### config.mk
export PLATFORM = ihp-sg13g2
export DESIGN_NAME = bcd2bin_16_flat
export DESIGN_NICKNAME = d
export VERILOG_FILES = /design/src/rtl/bcd2bin_16_if.sv /design/src/rtl/bcd2bin_16.sv /design/src/flat_wrapper.sv
export SDC_FILE = /design/constraint.sdc
export NUM_CORES = 1
export LEC_CHECK = 0
export BUFFER_PORTS_ARGS = -buffer_cell sg13g2_buf_2
export CORE_UTILIZATION = 45
export DETAILED_ROUTE_END_ITERATION = 16
export HOLD_SLACK_MARGIN = 0.05
export PLACE_DENSITY_LB_ADDON = 0.2
export REMOVE_ABC_BUFFERS = 1
export SETUP_SLACK_MARGIN = 0.15
export SLEW_MARGIN = 20
export SYNTH_ARGS = -nofsm -noshare
export SYNTH_HDL_FRONTEND = slang
export SYNTH_SLANG_ARGS = --single-unit
### constraint.sdc
create_clock -name clk -period 4.7 [get_ports clk]
set_clock_uncertainty 0.05 [all_clocks]
set_input_delay 0.47 -clock clk [delete_from_list [all_inputs] [get_ports clk]]
set_output_delay 0.47 -clock clk [all_outputs]
set_load 0.05 [all_outputs]
### src/rtl/bcd2bin_16_if.sv
// Handshake and data bundle between a decimal-entry front end and the BCD-to-binary converter.
// dbg_state mirrors the converter FSM so checkers can bind to it directly.
interface bcd2bin_16_if #(
    parameter int W    = 16,
    parameter int NDIG = 5
);
    logic                 start;
    logic [4*NDIG-1:0]    bcd_in;
    logic                 busy;
    logic                 done;
    logic [W-1:0]         bin;
    logic                 ovf;
    logic                 err;
    logic [1:0]           dbg_state;

    // start is sampled only while idle; done is a one-cycle pulse qualifying bin/ovf/err,
    // which then hold until the next completion. busy covers exactly the conversion cycles.
    modport master (
        output start, bcd_in,
        input  busy, done, bin, ovf, err, dbg_state
    );

    modport slave (
        input  start, bcd_in,
        output busy, done, bin, ovf, err, dbg_state
    );
endinterface

### src/rtl/bcd2bin_16.sv
// Sequential BCD-to-binary converter: one decimal digit per clock via acc*10 + digit,
// with saturation on overflow and a fixed-latency invalid-digit flag.
module bcd2bin_16 #(
    parameter int W    = 16,
    parameter int NDIG = 5
) (
    input  logic         clk,
    input  logic         rst_n,
    bcd2bin_16_if.slave  bus
);
    localparam int CW = (NDIG > 1) ? $clog2(NDIG) : 1;
    localparam int AW = W + 4;

    localparam logic [1:0] IDLE = 2'd0;
    localparam logic [1:0] CONV = 2'd1;
    localparam logic [1:0] DONE = 2'd2;

    localparam logic [AW-1:0] MAX_VAL = {{4{1'b0}}, {W{1'b1}}};

    logic [1:0]          state_q, state_d;
    logic [4*NDIG-1:0]   sr_q, sr_d;
    logic [AW-1:0]       acc_q, acc_d;
    logic [CW-1:0]       cnt_q, cnt_d;
    logic                bad_q, bad_d;
    logic                sat_q, sat_d;
    logic [W-1:0]        bin_q, bin_d;
    logic                ovf_q, ovf_d;
    logic                err_q, err_d;

    logic [3:0]          top_dig;
    logic [AW-1:0]       acc_nxt;
    logic                bad_in;

    always_comb begin
        top_dig = sr_q[4*NDIG-1 -: 4];
        acc_nxt = (acc_q << 3) + (acc_q << 1) + {{(AW-4){1'b0}}, top_dig};
        bad_in  = 1'b0;
        for (int i = 0; i < NDIG; i++) begin
            if (bus.bcd_in[4*i +: 4] > 4'd9) bad_in = 1'b1;
        end
    end

    always_comb begin
        state_d = state_q;
        sr_d    = sr_q;
        acc_d   = acc_q;
        cnt_d   = cnt_q;
        bad_d   = bad_q;
        sat_d   = sat_q;
        bin_d   = bin_q;
        ovf_d   = ovf_q;
        err_d   = err_q;
        case (state_q)
            IDLE: begin
                if (bus.start) begin
                    sr_d    = bus.bcd_in;
                    acc_d   = '0;
                    sat_d   = 1'b0;
                    bad_d   = bad_in;
                    cnt_d   = CW'(NDIG - 1);
                    state_d = CONV;
                end
            end
            CONV: begin
                // Once saturated, acc stays pinned so the remaining digits cannot wrap it.
                if (sat_q || (acc_nxt > MAX_VAL)) begin
                    acc_d = MAX_VAL;
                    sat_d = 1'b1;
                end else begin
                    acc_d = acc_nxt;
                end
                sr_d  = sr_q << 4;
                cnt_d = cnt_q - 1'b1;
                if (cnt_q == '0) begin
                    state_d = DONE;
                    if (bad_q) begin
                        bin_d = '0;
                        err_d = 1'b1;
                        ovf_d = 1'b0;
                    end else begin
                        bin_d = acc_d[W-1:0];
                        err_d = 1'b0;
                        ovf_d = sat_d;
                    end
                end
            end
            DONE:    state_d = IDLE;
            default: state_d = IDLE;
        endcase
    end

    always_ff @(posedge clk) begin
        if (!rst_n) begin
            state_q <= IDLE;
            sr_q    <= '0;
            acc_q   <= '0;
            cnt_q   <= '0;
            bad_q   <= 1'b0;
            sat_q   <= 1'b0;
            bin_q   <= '0;
            ovf_q   <= 1'b0;
            err_q   <= 1'b0;
        end else begin
            state_q <= state_d;
            sr_q    <= sr_d;
            acc_q   <= acc_d;
            cnt_q   <= cnt_d;
            bad_q   <= bad_d;
            sat_q   <= sat_d;
            bin_q   <= bin_d;
            ovf_q   <= ovf_d;
            err_q   <= err_d;
        end
    end

    assign bus.busy      = (state_q == CONV);
    assign bus.done      = (state_q == DONE);
    assign bus.bin       = bin_q;
    assign bus.ovf       = ovf_q;
    assign bus.err       = err_q;
    assign bus.dbg_state = state_q;
endmodule

### src/flat_wrapper.sv
// flat-port wrapper written by rule: the top's interface ports become plain ports
module bcd2bin_16_flat 
#(
    parameter int W    = 16,
    parameter int NDIG = 5
)
  (clk, rst_n, bus_start, bus_bcd_in, bus_busy, bus_done, bus_bin, bus_ovf, bus_err, bus_dbg_state);
  bcd2bin_16_if #(.W(W), .NDIG(NDIG)) bus_i ();
  input  logic clk;
  input  logic rst_n;
  input wire logic [$bits(bus_i.start)-1:0] bus_start;
  input wire logic [$bits(bus_i.bcd_in)-1:0] bus_bcd_in;
  output wire logic [$bits(bus_i.busy)-1:0] bus_busy;
  output wire logic [$bits(bus_i.done)-1:0] bus_done;
  output wire logic [$bits(bus_i.bin)-1:0] bus_bin;
  output wire logic [$bits(bus_i.ovf)-1:0] bus_ovf;
  output wire logic [$bits(bus_i.err)-1:0] bus_err;
  output wire logic [$bits(bus_i.dbg_state)-1:0] bus_dbg_state;
  assign bus_i.start = bus_start;
  assign bus_i.bcd_in = bus_bcd_in;
  assign bus_busy = bus_i.busy;
  assign bus_done = bus_i.done;
  assign bus_bin = bus_i.bin;
  assign bus_ovf = bus_i.ovf;
  assign bus_err = bus_i.err;
  assign bus_dbg_state = bus_i.dbg_state;
  bcd2bin_16 #(.W(W), .NDIG(NDIG)) u_core (.clk(clk), .rst_n(rst_n), .bus(bus_i));
endmodule
# --- After elaboration in Yosys (flattened, before gate mapping) ---
# Index checks and enable logic that the tools add are counted.
totals:
  wordCells: 51
  inputBits: 23
  reg_bits: 64
classes:
  magnitude_cmp: 6
  n_addsub: 3
  n_reduce_logical: 8
  eq_ne: 4
  mux: 21
ops:
  columns: ["cell", "n"]
  rows:
  - ["one-hot mux 20 bit (2 select lines)", 1]
  - ["2-to-1 mux 19 bit", 2]
  - ["one-hot mux 19 bit (2 select lines)", 1]
  - ["adder 20 bit", 1]
  - ["adder 20 x 4 -> 20 bit", 1]
  - ["greater-than comparator 20 x 16 -> 1 bit (second input constant)", 1]
  - ["greater-than comparator 4 bit (second input constant)", 5]
  - ["2-to-1 mux 20 bit", 1]
  - ["2-to-1 mux 16 bit", 1]
  - ["2-to-1 mux 1 bit", 9]
  - ["AND reduction 2 bit", 4]
  - ["one-hot mux 3 bit (2 select lines)", 1]
  - ["2-to-1 mux 2 bit", 2]
  - ["one-hot mux 2 bit (2 select lines)", 1]
  - ["zero test 3 bit", 1]
  - ["2-to-1 mux 3 bit", 1]
  - ["subtractor 3 x 1 -> 3 bit (second input constant)", 1]
  - ["== test 2 x 1 -> 1 bit (second input constant)", 1]
  - ["== test 2 bit (second input constant)", 1]
  - ["zero test 2 bit", 1]
  - ["inequality test 2 x 1 -> 1 bit (second input constant)", 1]
  - ["inequality test 2 bit (second input constant)", 1]
  - ["one-hot mux 1 bit (2 select lines)", 1]
  - ["nonzero test 2 bit", 1]
  - ["logical OR 1 bit", 1]

# --- Longest topological paths before layout ---
# Gate-level depths: netlist (run 1).
logic_depth:
  ltp_word: 6
  ltp_mapped: 13
  depth_no_buf: 9

# --- Least setup slack after synthesis (run 1) ---
# No wires, ideal clock.
synth_timing:
  path_kind: "register to register"
  startpoint: "register u_core.acc_q[5]"
  endpoint: "register u_core.bin_q[8], in the netlist u_core.bus.bin[8]"
  period_less_slack_ns: 1.831
  required_time_ns: 4.521
  path_stages_with_launch: 13
  arrival_time_ns: 1.652
  path_slack_ns: 2.869
  path_buffers: 3
  path_cell_list: "dfrbpq_1 > buf_8 > xor2_1 > nand4_1 > and3_1 > or4_1 > buf_4 > a221oi_1 > or3_1 > buf_8 > nor2_2 > mux2_1 > o21ai_1"
synth_between:
  elab_chain_cells: 6
synth_lines:
  columns: ["element", "line", "rtl"]
  rows:
  - ["start, declared", "bcd2bin_16.sv:22", "logic [AW-1:0] acc_q, acc_d;"]
  - ["start signal, assigned", "bcd2bin_16.sv:96", "acc_q <= '0;"]
  - ["start signal, assigned", "bcd2bin_16.sv:106", "acc_q <= acc_d;"]
  - ["adder 20 bit *", "bcd2bin_16.sv:36", "acc_nxt = (acc_q << 3) + (acc_q << 1) + {{(AW-4){1'b0}}, top_dig};"]
  - ["adder 20 x 4 -> 20 bit *", "bcd2bin_16.sv:36", null]
  - ["greater-than comparator 20 x 16 -> 1 bit", "bcd2bin_16.sv:66", "if (sat_q || (acc_nxt > MAX_VAL)) begin"]
  - ["logical OR 1 bit", "bcd2bin_16.sv:66", null]
  - ["2-to-1 mux 19 bit *", "bcd2bin_16.sv:66", null]
  - ["2-to-1 mux 16 bit *", "bcd2bin_16.sv:76", "if (bad_q) begin"]
  - ["end signal, assigned", "bcd2bin_16.sv:110", "bin_q <= bin_d;"]
  - ["end, declared", "bcd2bin_16.sv:26", "logic [W-1:0] bin_q, bin_d;"]
# Mark *: on every way between the ends. The rest lies on a longest branch, timed or not.
# A chain may end at the register's enable or synchronous reset.

# --- Worst setup path in the final report (run 1) ---
layout_timing:
  startpoint: "register u_core.acc_q[3]"
  endpoint: "register u_core.bin_q[11], in the netlist u_core.bus.bin[11]"
# The elaborated chain is that of the path after synthesis.

==> results of run 1 <==
registers in the layout, indices dropped and copies added (netlist names):
register	flops
u_core.bus.dbg_state	2
u_core.bus.bin	16
u_core.sr_q	20
u_core.cnt_q	3
u_core.bad_q	1
u_core.acc_q	16
u_core.sat_q	1
u_core.bus.err	1
u_core.bus.ovf	1
metal layers:
layer   GRT usage  vias up  part of all wire
Metal2      0.203     1935              0.53
Metal5          0        -                 0
Metal3      0.114      136              0.43
Metal4          0        0             0.040
Metal1          -     2261                 -
worst reg2reg max path: stages, from the launching register on:
cell	delay, ns
dfrbpq_1	0.26
xor2_1	0.30
nand4_1	0.20
and3_1	0.13
or4_1	0.30
a221oi_1	0.26
or3_1	0.22
buf_1	0.21
buf_1	0.18
o21ai_1	0.09
a21oi_1	0.09
cell families (layout without fill, tap and decap cells):
logic type      after synthesis  in the layout  synth area share
mux                           5              5            0.0115
compound gates              164            164             0.201
simple gates                261            261             0.275
xor+xnor                     34             34            0.0624
buf+inv                      69            134            0.0714
other cells                   1             61          0.000918
flops                        61             61             0.378
through the flow:
step                cells  setup WS, ns
global route          720          2.09
global placement      700          2.42
floorplan             607          2.36
CTS                   720          2.29
detailed placement    700          2.31
finish                720          2.27
power by group:
group	total (mW)	internal (mW)	switching, mW
registers	0.739	0.729	0.0106
logic	0.0974	0.0320	0.0653
clock network	0.404	0.258	0.146
cells in the final DEF, fill, tap and decap left out, drive strengths merged, types with 6 or more instances in the layout:
cell,count
a21o,8
a21oi,63
a221oi,7
a22oi,19
and2,18
and3,6
buf,110
dfrbpq,61
inv,24
nand2,103
nand2b,6
nand3,14
nand4,9
nor2,57
nor2b,10
nor3,15
o21ai,67
or2,7
tiehi,61
xnor2,22
xor2,12
area by class of cell:
class | count | area [um2] | share of cell area
Clock buffer | 17 | 392 | 0.0433
Clock inverter | 3 | 16.3 | 0.00180
Inverter | 21 | 114 | 0.0126
Multi-Input combinational cell | 464 | 4350 | 0.480
Sequential cell | 61 | 2990 | 0.330
Tie cell | 61 | 443 | 0.0489
Timing Repair Buffer | 93 | 755 | 0.0833
how the worst max path moves through the flow:
stage / slack [ns] / endpoint
global route: 2.09 / u_core.bus.bin[10]
finish: 2.27 / u_core.bus.bin[11]
detailed placement: 2.31 / u_core.bus.bin[3]
floorplan: 2.36 / u_core.bus.bin[10]
global placement: 2.42 / u_core.bus.bin[3]
CTS: 2.29 / u_core.bus.bin[10]
==> key figures, run 1 <==
Outcome
  • Status: finished with violations
  • Failing checks: fanout limit

Floorplanning
  • Area of the die: 28100 um2
  • I/O pins: 45
  • Chip width: 168 um
  • Die H: 168 um
  • Tap cells: 0
  • Site Rows: 34
  • Core Region: 17000 um2
  • Initial Util: 0.466

Clocking
  • Reg clk slew, reported paths: 0.03 ns
  • Worst skew pair latency: 0.33 ns
  • # hold bufs at CTS: 0
  • CTS tree: done
  • Post-CTS setup buffers: 0
  • Max Root-Sink Buffers: 2
  • Clk root buf: buf_4
  • CTS buffer count: 17
  • CTS H-tree depth: 4
  • CTS Sinks: 61
  • Post-cts resize count: 0

Detailed routing
  • WL Metal4: 616 um
  • Vias: 4332
  • DR vias/cell: 6.02
  • Wl on Metal2: 8240 um
  • Drt drc: 0
  • ANT nets after route: 0
  • WL/cell: 21.5 um
  • DRT iter0 DRCs: 309
  • DRT Pass-1 Iters: 5
  • WL final: 15400 um
  • Metal3 wire length: 6590 um

Placed design
  • Detail Placement HPWL: 12300 um
  • Final Wtd Congestion: 0.508
  • PortBufs: 44
  • Placement Cell Area: 8650 um2

Global route
  • Total track usage: 0.0768
  • Vias in the first global route: 4177
  • Largest net degree at the start of global routing: 17
  • Grt total ovfl: 0
  • Initial antenna violation count: 0
  • First-pass GRT wire length: 25000 um

Synthesis
  • Share of the synthesized area in the top cell type: 0.378
  • Synth Instances: 595
  • Top cells by area, synth: dfrbpq_1 38%, nand2_1 9.5%, o21ai_1 7.7%
  • Top-count cell post-synth: nand2_1
  • Avg Cell Area, Syn: 13.3 um2
  • Synth area leader: dfrbpq_1
  • Top_reg_cell synth: dfrbpq_1
  • Count of cell types in the netlist: 30
  • Yosys Warn Count: 1
  • Synth cell count leaders: 103 x nand2_1, 67 x o21ai_1, 63 x a21oi_1
  • Synth Register Bits: 61
  • Seq/Total Area, Yosys: 0.378
  • Post-Synthesis Cell Area: 7910 um2

Critical path
  • Worst EP arrival: 2.58 ns
  • Critical Path Source Type: register
  • Family with the most delay on the worst path: simple AND/OR/NAND/NOR gates
  • Worst reg2reg setup slack: 2.27 ns
  • Crit Path Class: reg -> reg
  • Worst-path maximum fanout: 8
  • Required time of the critical path: 4.85 ns
  • Crit Reg-Reg Endpoint: u_core.bus.bin[11]
  • R2R cell count: 10
  • CP Buf/Inv Count: 2
  • R2r startpoint: u_core.acc_q[3]
  • Most Frequent Cell on Critical Path: buf_1
  • Critical path depth: 10
  • Worst path max stage delay: 0.30 ns
  • Crit-path cells: xor2_1 > nand4_1 > and3_1 > or4_1 > a221oi_1 > or3_1 > buf_1 > buf_1 > o21ai_1 > a21oi_1
  • CP max-delay cell: xor2_1
  • Worst Setup SP: u_core.acc_q[3]
  • CP Capture Type: register

Power and ir drop
  • Total Power: 1.24 mW
  • Leakage: 529 nW
  • PwrDens: 137 nW/um2
  • Worst ir drop on vdd: 0.00261 V

Cells and area
  • # nets final: 742
  • Area growth from synthesis to layout: 14.5%
  • Share of layout cells above drive strength 1: 0.0875
  • Fin util: 0.534
  • Number of diodes: 0
  • # fillers: 1015
  • Fin area: 9060 um2

STA
  • Slew Limit Fails: 0
  • RSZ-0062 raised after global routing: no
  • Final setup fails: 0
  • Final Critical Period: 2.43 ns
  • Setup TNS: 0 ns
  • Period utilization: 0.518
  • Peak Freq: 411 MHz
  • Slew headroom: 0.865
  • Worst Max-Slew Pin Slew: 0.338 ns
  • Final hold violation count: 0
  • Max-fanout violation count: 1
  • Hold WS: 0.237 ns

Job
  • Max-Cap Viols: 0

Min path
  • Hold Crit Endpoint: u_core.bus.bin[12]
  • Worst Hold Path Cells: 2
  • HP Class: reg -> reg
  • Worst hold start: u_core.bus.bin[12]
(Power assumes the default switching activity.)
==> run 2: changes to the inputs <==
--- a/config.mk
+++ b/config.mk
@@ -5,6 +5,7 @@
 export SDC_FILE = /design/constraint.sdc
 export NUM_CORES = 1
 export LEC_CHECK = 0
+export ABC_AREA = 1
 export BUFFER_PORTS_ARGS = -buffer_cell sg13g2_buf_2
 export CORE_UTILIZATION = 45
 export DETAILED_ROUTE_END_ITERATION = 16
==> constraint.sdc (replaced) <==
create_clock -name clk -period 2.24 [get_ports clk]
set_clock_uncertainty 0.05 [all_clocks]
set_input_delay 0.224 -clock clk [delete_from_list [all_inputs] [get_ports clk]]
set_output_delay 0.224 -clock clk [all_outputs]
set_load 0.05 [all_outputs]
==> run 2 against run 1 <==
Net effect: routed wire length down 24%; maximum frequency up 21%; die area down 13%; clock power up 110%; combinational power rose to 5.5 times the previous value; largest power group unchanged; synthesized cell count down 22%; the run still ends with fanout limit unresolved; largest cell class unchanged.
==> key figures, run 2 <==
Floorplanning
  • Chip width: 156 um
  • Die H: 156 um
  • Core Region: 14200 um2
  • Initial Util: 0.468
  • Tap cells: 0
  • I/O pins: 45
  • Site Rows: 31
  • Area of the die: 24500 um2

Critical path
  • Worst-path maximum fanout: 5
  • CP Capture Type: register
  • Worst path max stage delay: 0.22 ns
  • Crit Path Class: reg -> reg
  • Worst EP arrival: 2.17 ns
  • Required time of the critical path: 2.40 ns
  • Critical Path Source Type: register
  • Crit-path cells: nand2_2 > o21ai_1 > nor2b_2 > nand3_1 > nand2_2 > nand3_1 > nand2_2 > nand3_1 > nand2_2 > nand2_2 > nand2_2 > nand3_1 > nand2_2 > nand2_2 > nand2_2 > nand2_2 > buf_2 > nand4_1 > buf_2 > nand2_2 > a21oi_2
  • Most Frequent Cell on Critical Path: nand2_2
  • CP max-delay cell: dfrbpq_2

STA
  • Worst Max-Slew Pin Slew: 0.456 ns
  • Period utilization: 0.895
  • RSZ-0062 raised after global routing: yes
  • Peak Freq: 499 MHz
  • Slew headroom: 0.818
  • Final setup fails: 0
  • Slew Limit Fails: 0
  • Final Critical Period: 2.00 ns
  • Final hold violation count: 0
  • Setup TNS: 0 ns
  • Max-fanout violation count: 1

Synthesis
  • Post-Synthesis Cell Area: 6640 um2
  • Synth Register Bits: 61
  • Top-count cell post-synth: nand2_1
  • Top_reg_cell synth: dfrbpq_1
  • Seq/Total Area, Yosys: 0.450
  • Top cells by area, synth: dfrbpq_1 45%, nand2_1 9.0%, o21ai_1 7.2%
  • Synth cell count leaders: 82 x nand2_1, 61 x dfrbpq_1, 53 x o21ai_1
  • Yosys Warn Count: 1
  • Synth area leader: dfrbpq_1
  • Synth Instances: 465
  • Share of the synthesized area in the top cell type: 0.450
  • Count of cell types in the netlist: 25
  • Avg Cell Area, Syn: 14.3 um2

Power and ir drop
  • PwrDens: 373 nW/um2
  • Worst ir drop on vdd: 0.00666 V
  • Psw: 0.696 mW
  • Sw frac: 0.230
  • Leakage: 414 nW
  • Sequential share of power: 0.542
  • Comb power frac: 0.176
  • Clock share of power: 0.282
  • Pint: 2.34 mW

Placed design
  • PortBufs: 44
  • Placement Cell Area: 7460 um2
  • Detail Placement HPWL: 9060 um
  • # placed instances: 575
  • Final Wtd Congestion: 0.516

Cells and area
  • # nets final: 640
  • # fillers: 812
  • Number of diodes: 0
  • Reg with most FFs: u_core.sr_q
  • Commonest non-fill, non-tap cell in the layout: nand2_1
  • Share of layout cells above drive strength 1: 0.189
  • Max FFs per register: 20
  • Fin area: 8120 um2
  • Commonest cells after routing, fill and taps aside: 79 x nand2_1, 61 x tiehi, 56 x dfrbpq_1
  • Layout Cells excl Fill: 618
  • Area growth from synthesis to layout: 22.4%

Outcome
  • Status: finished with violations
  • Failing checks: fanout limit

Detailed routing
  • Drt drc: 0
  • Vias: 3264
  • WL/cell: 19.1 um
  • DRT Pass-1 Iters: 4
  • DRT iter0 DRCs: 144
  • ANT nets after route: 0
  • DR vias/cell: 5.28
  • WL final: 11800 um

Clocking
  • Worst skew pair latency: 0.34 ns
  • Reg clk slew, reported paths: 0.04 ns
  • CTS Sinks: 61
  • Max Root-Sink Buffers: 2
  • CTS tree: done
  • CTS H-tree depth: 4
  • Clk root buf: buf_4
  • CTS buffer count: 17

Global route
  • Total track usage: 0.0679
  • Initial antenna violation count: 0
  • Grt total ovfl: 0
  • Largest net degree at the start of global routing: 17
  • Vias in the first global route: 3293
  • First-pass GRT wire length: 19100 um

Job
  • Max-Cap Viols: 0

Min path
  • HP Class: in -> reg
run 2: cell count changes after synthesis, moves of 12 or more:
cell	change
buf_1	-23
nand2_1	-21
nand2_2	+22
nor3_1	-13
a21oi_1	-36
o21ai_1	-14
a22oi_1	-12
nor2_1	-14
a21oi_2	+12
inv_1	+29
and2_1	-17
run 2: logic make-up after synthesis:
logic type                share of synthesized area
xor gates and xnor gates                     0.0765
AOI/OAI and AO/OA                             0.149
DFF                                           0.450
buffers and inverters                        0.0722
other                                       0.00109
and+or+nand+nor                               0.251
run 2: layout make-up:
class	count	area [um2]	area share
Inverter	50	274	0.0337
Clock buffer	17	392	0.0482
Tie cell	61	443	0.0545
Multi-Input combinational cell	332	3180	0.391
Timing Repair Buffer	94	822	0.101
Clock inverter	3	16.3	0.00201
Sequential cell	61	3000	0.369
run 2: timing repair:
item | in CTS | in global routing
setup buffers | 0 | 18
hold buffers | 5 | 0
hold endpoints to repair | 7 | 0
gates resized for setup | 1 | 13
setup endpoints to repair | 4 | 34
pin swaps | 0 | 7
run 2: metal layers:
layer   track usage  vias to the layer above  wire, um
Metal5            0                        -         0
Metal4            0                        0       479
Metal3        0.109                       63      5020
Metal2        0.169                     1405      6320
Metal1            -                     1796         -
run 2: per-stage QoR:
stage / power [mW] / hold WS [ns] / utilization / worst slack, ns
final: 3.03 / 0.0878 / 0.573 / 0.236
after global placement: 2.16 / 0.242 / 0.527 / 0.211
after global routing: 3.17 / 0.0711 / 0.573 / 0.0607
after CTS: 3.03 / 0.0816 / 0.561 / 0.151
after detailed placement: 2.16 / 0.245 / 0.527 / 0.154
after floorplan: 2.01 / 0.229 / - / -0.773
run 2: worst paths after layout:
kind,cells past startpoint,slack (ns),end,from
worst max register to register,21,0.24,u_core.bus.bin[14],u_core.acc_q[0]
worst max-delay path,21,0.24,u_core.bus.bin[14],u_core.acc_q[0]
worst min-delay path,3,0.09,u_core.bus.dbg_state[0],bus_start
worst min register to register,2,0.25,u_core.bus.bin[4],u_core.bus.bin[4]
run 2: worst max-delay path: cells and delay by family (launching register included):
family | cells | cell delay, ns
compound gates | 2 | 0.21
buf+inv | 2 | 0.20
flops | 1 | 0.22
simple gates | 17 | 1.19
run 2: power groups by stage:
stage | Combinational [mW] | Sequential [mW] | Clock (mW)
6_report | 0.532 | 1.64 | 0.855
4_1_cts | 0.512 | 1.64 | 0.879
3_5_place_dp | 0.504 | 1.66 | 0
2_1_floorplan | 0.329 | 1.69 | 0
3_3_place_gp | 0.501 | 1.66 | 0
5_1_grt | 0.593 | 1.65 | 0.929
==> run 3: changes to the inputs <==
==> constraint.sdc (replaced) <==
create_clock -name clk -period 2.3 [get_ports clk]
set_clock_uncertainty 0.05 [all_clocks]
set_input_delay 0.23 -clock clk [delete_from_list [all_inputs] [get_ports clk]]
set_output_delay 0.23 -clock clk [all_outputs]
set_load 0.05 [all_outputs]
==> run 3 against run 2 <==
Net effect: the flow still finishes with violations (fanout limit); final cell count down 2.1%; combinational power down 6.2%; total power down 3.3%; sequential share of layout area increased by 0.42 points; die area unchanged; highest routed layer unchanged.
==> key figures, run 3 (synthesis gave the netlist of run 2 again) <==
STA
  • RSZ-0062 raised after global routing: yes
  • Final setup fails: 0
  • Max-fanout violation count: 1
  • Final Critical Period: 1.98 ns
  • Period utilization: 0.863
  • Slew Limit Fails: 0
  • Final hold violation count: 0
  • Slew headroom: 0.860
  • Worst Max-Slew Pin Slew: 0.350 ns
  • Peak Freq: 504 MHz

Placed design
  • PortBufs: 44
  • # placed instances: 574
  • Final Wtd Congestion: 0.502
  • Detail Placement HPWL: 9280 um

Cells and area
  • # nets final: 627
  • Area of the multi-input gates: 3180 um2
  • Layout Cells excl Fill: 605
  • Reg with most FFs: u_core.sr_q
  • Commonest cells after routing, fill and taps aside: 80 x nand2_1, 61 x tiehi, 56 x dfrbpq_1
  • Number of diodes: 0
  • Share of layout cells above drive strength 1: 0.188
  • Max FFs per register: 20
  • Commonest non-fill, non-tap cell in the layout: nand2_1
  • # fillers: 814
  • Area growth from synthesis to layout: 21.0%
  • Fin util: 0.567
  • Register area: 3000 um2

Global route
  • Metal3 usage: 0.112
  • Metal4 global-route usage: 0.000187
  • Largest net degree at the start of global routing: 17
  • Grt total ovfl: 0
  • Layer with the highest usage: Metal2
  • Total track usage: 0.0692
  • Initial antenna violation count: 0
  • Vias in the first global route: 3398
  • Metal2 Usage GRT: 0.172
  • First-pass GRT wire length: 19400 um

Critical path
  • Worst EP arrival: 2.14 ns
  • Family with the most delay on the worst path: simple AND/OR/NAND/NOR gates
  • CP Capture Type: register
  • Worst path max stage delay: 0.22 ns
  • Worst reg2reg setup slack: 0.32 ns
  • R2r startpoint: u_core.acc_q[0]
  • Worst-path maximum fanout: 6
  • Worst Setup SP: u_core.acc_q[0]
  • Required time of the critical path: 2.46 ns
  • CP Buf/Inv Count: 1
  • Crit-path cells: nand2_2 > o21ai_1 > nor2b_2 > nand3_1 > nand2_2 > nand3_1 > nand2_2 > nand3_1 > nand2_1 > nand3_1 > nand2_1 > nand3_1 > nand2_1 > nand2_1 > nand2_1 > nand4_1 > buf_1 > nand2_2 > a21oi_2
  • R2R cell count: 19
  • Crit Reg-Reg Endpoint: u_core.bus.bin[14]
  • CP max-delay cell: dfrbpq_2
  • Critical path depth: 19
  • Worst setup path end: u_core.bus.bin[14]
  • Crit Path Class: reg -> reg
  • Critical Path Source Type: register

Detailed routing
  • DRT Pass-1 Iters: 4
  • WL Metal4: 317 um
  • WL/cell: 19.4 um
  • Drt drc: 0
  • ANT nets after route: 0
  • Vias: 3241
  • DR vias/cell: 5.36
  • WL final: 11700 um
  • Wl on Metal2: 6340 um
  • DRT iter0 DRCs: 169
  • Metal3 wire length: 5070 um

Min path
  • Worst hold start: bus_bcd_in[18]
  • HP Class: in -> reg

Clocking
  • Clk root buf: buf_4
  • CTS Sinks: 61
  • Max Root-Sink Buffers: 2
  • Reg clk slew, reported paths: 0.03 ns
  • CTS tree: done
  • Worst skew pair latency: 0.34 ns
  • CTS buffer count: 17
  • CTS H-tree depth: 4

Power and ir drop
  • Worst ir drop on vdd: 0.00693 V
  • PwrDens: 365 nW/um2
  • Leakage: 419 nW

Floorplanning
  • Tap cells: 0
  • Area of the die: 24500 um2
  • Chip width: 156 um
  • I/O pins: 45
  • Site Rows: 31
  • Die H: 156 um
  • Initial Util: 0.468
  • Core Region: 14200 um2

Outcome
  • Failing checks: fanout limit
  • Status: finished with violations

Job
  • Max-Cap Viols: 0
run 3: cell count changes in the layout (fill, tap and decap cells not counted), sizes merged:
cell  before  now
buf      106   93
run 3: final cells by class:
| type | instances | area share |
|---|---|---|
| inverters | 50 | 0.0341 |
| flip-flops and latches | 61 | 0.373 |
| clock buffers | 17 | 0.0488 |
| clock inverters | 3 | 0.00203 |
| repair buffers | 81 | 0.0913 |
| tie cells | 61 | 0.0551 |
| multi-input cells | 332 | 0.396 |
run 3: where the power goes:
| group | internal [mW] | switching (mW) | total [mW] |
|---|---|---|---|
| Combinational | 0.177 | 0.322 | 0.499 |
| Sequential | 1.56 | 0.0420 | 1.60 |
| Clock | 0.527 | 0.303 | 0.831 |
run 3: worst min-delay path by stage:
stage	slack [ns]	cells past startpoint	to
floorplan	0.23	2	u_core.sr_q[10]
global placement	0.24	2	u_core.sr_q[12]
detailed placement	0.25	2	u_core.bus.bin[1]
CTS	0.09	3	u_core.sr_q[17]
global route	0.08	3	u_core.bus.dbg_state[0]
finish	0.10	3	u_core.sr_q[18]
run 3: timing repair:
item,CTS,global route
endpoints found under the setup margin,0,31
setup buffers,0,6
resized for setup,0,14
endpoints found under the hold margin,7,0
hold buffers,5,0
run 3: tightest hold or removal path, delay by kind of cell:
kind                   cells  cell delay, ns
AO/OA/AOI/OAI              2            0.16
buffers and inverters      1            0.07
run 3: metal layers:
| layer | up-vias | part of all wire |
|---|---|---|
| Metal1 | 1775 | - |
| Metal2 | 1412 | 0.54 |
| Metal3 | 54 | 0.43 |
| Metal4 | 0 | 0.027 |
| Metal5 | - | 0 |
run 3: per-stage QoR:
| stage | instance area, um2 | setup WS [ns] | power, mW | hold slack (ns) | setup TNS (ns) |
|---|---|---|---|---|---|
| 4_1_cts | 7950 | 0.186 | 2.95 | 0.0885 | 0 |
| 5_1_grt | 8030 | 0.112 | 3.08 | 0.0830 | 0 |
| 3_3_place_gp | 7460 | 0.282 | 2.09 | 0.242 | 0 |
| 2_1_floorplan | 6870 | -0.713 | 1.96 | 0.229 | -12.88 |
| 6_report | 8030 | 0.316 | 2.93 | 0.103 | 0 |
| 3_5_place_dp | 7460 | 0.205 | 2.10 | 0.246 | 0 |
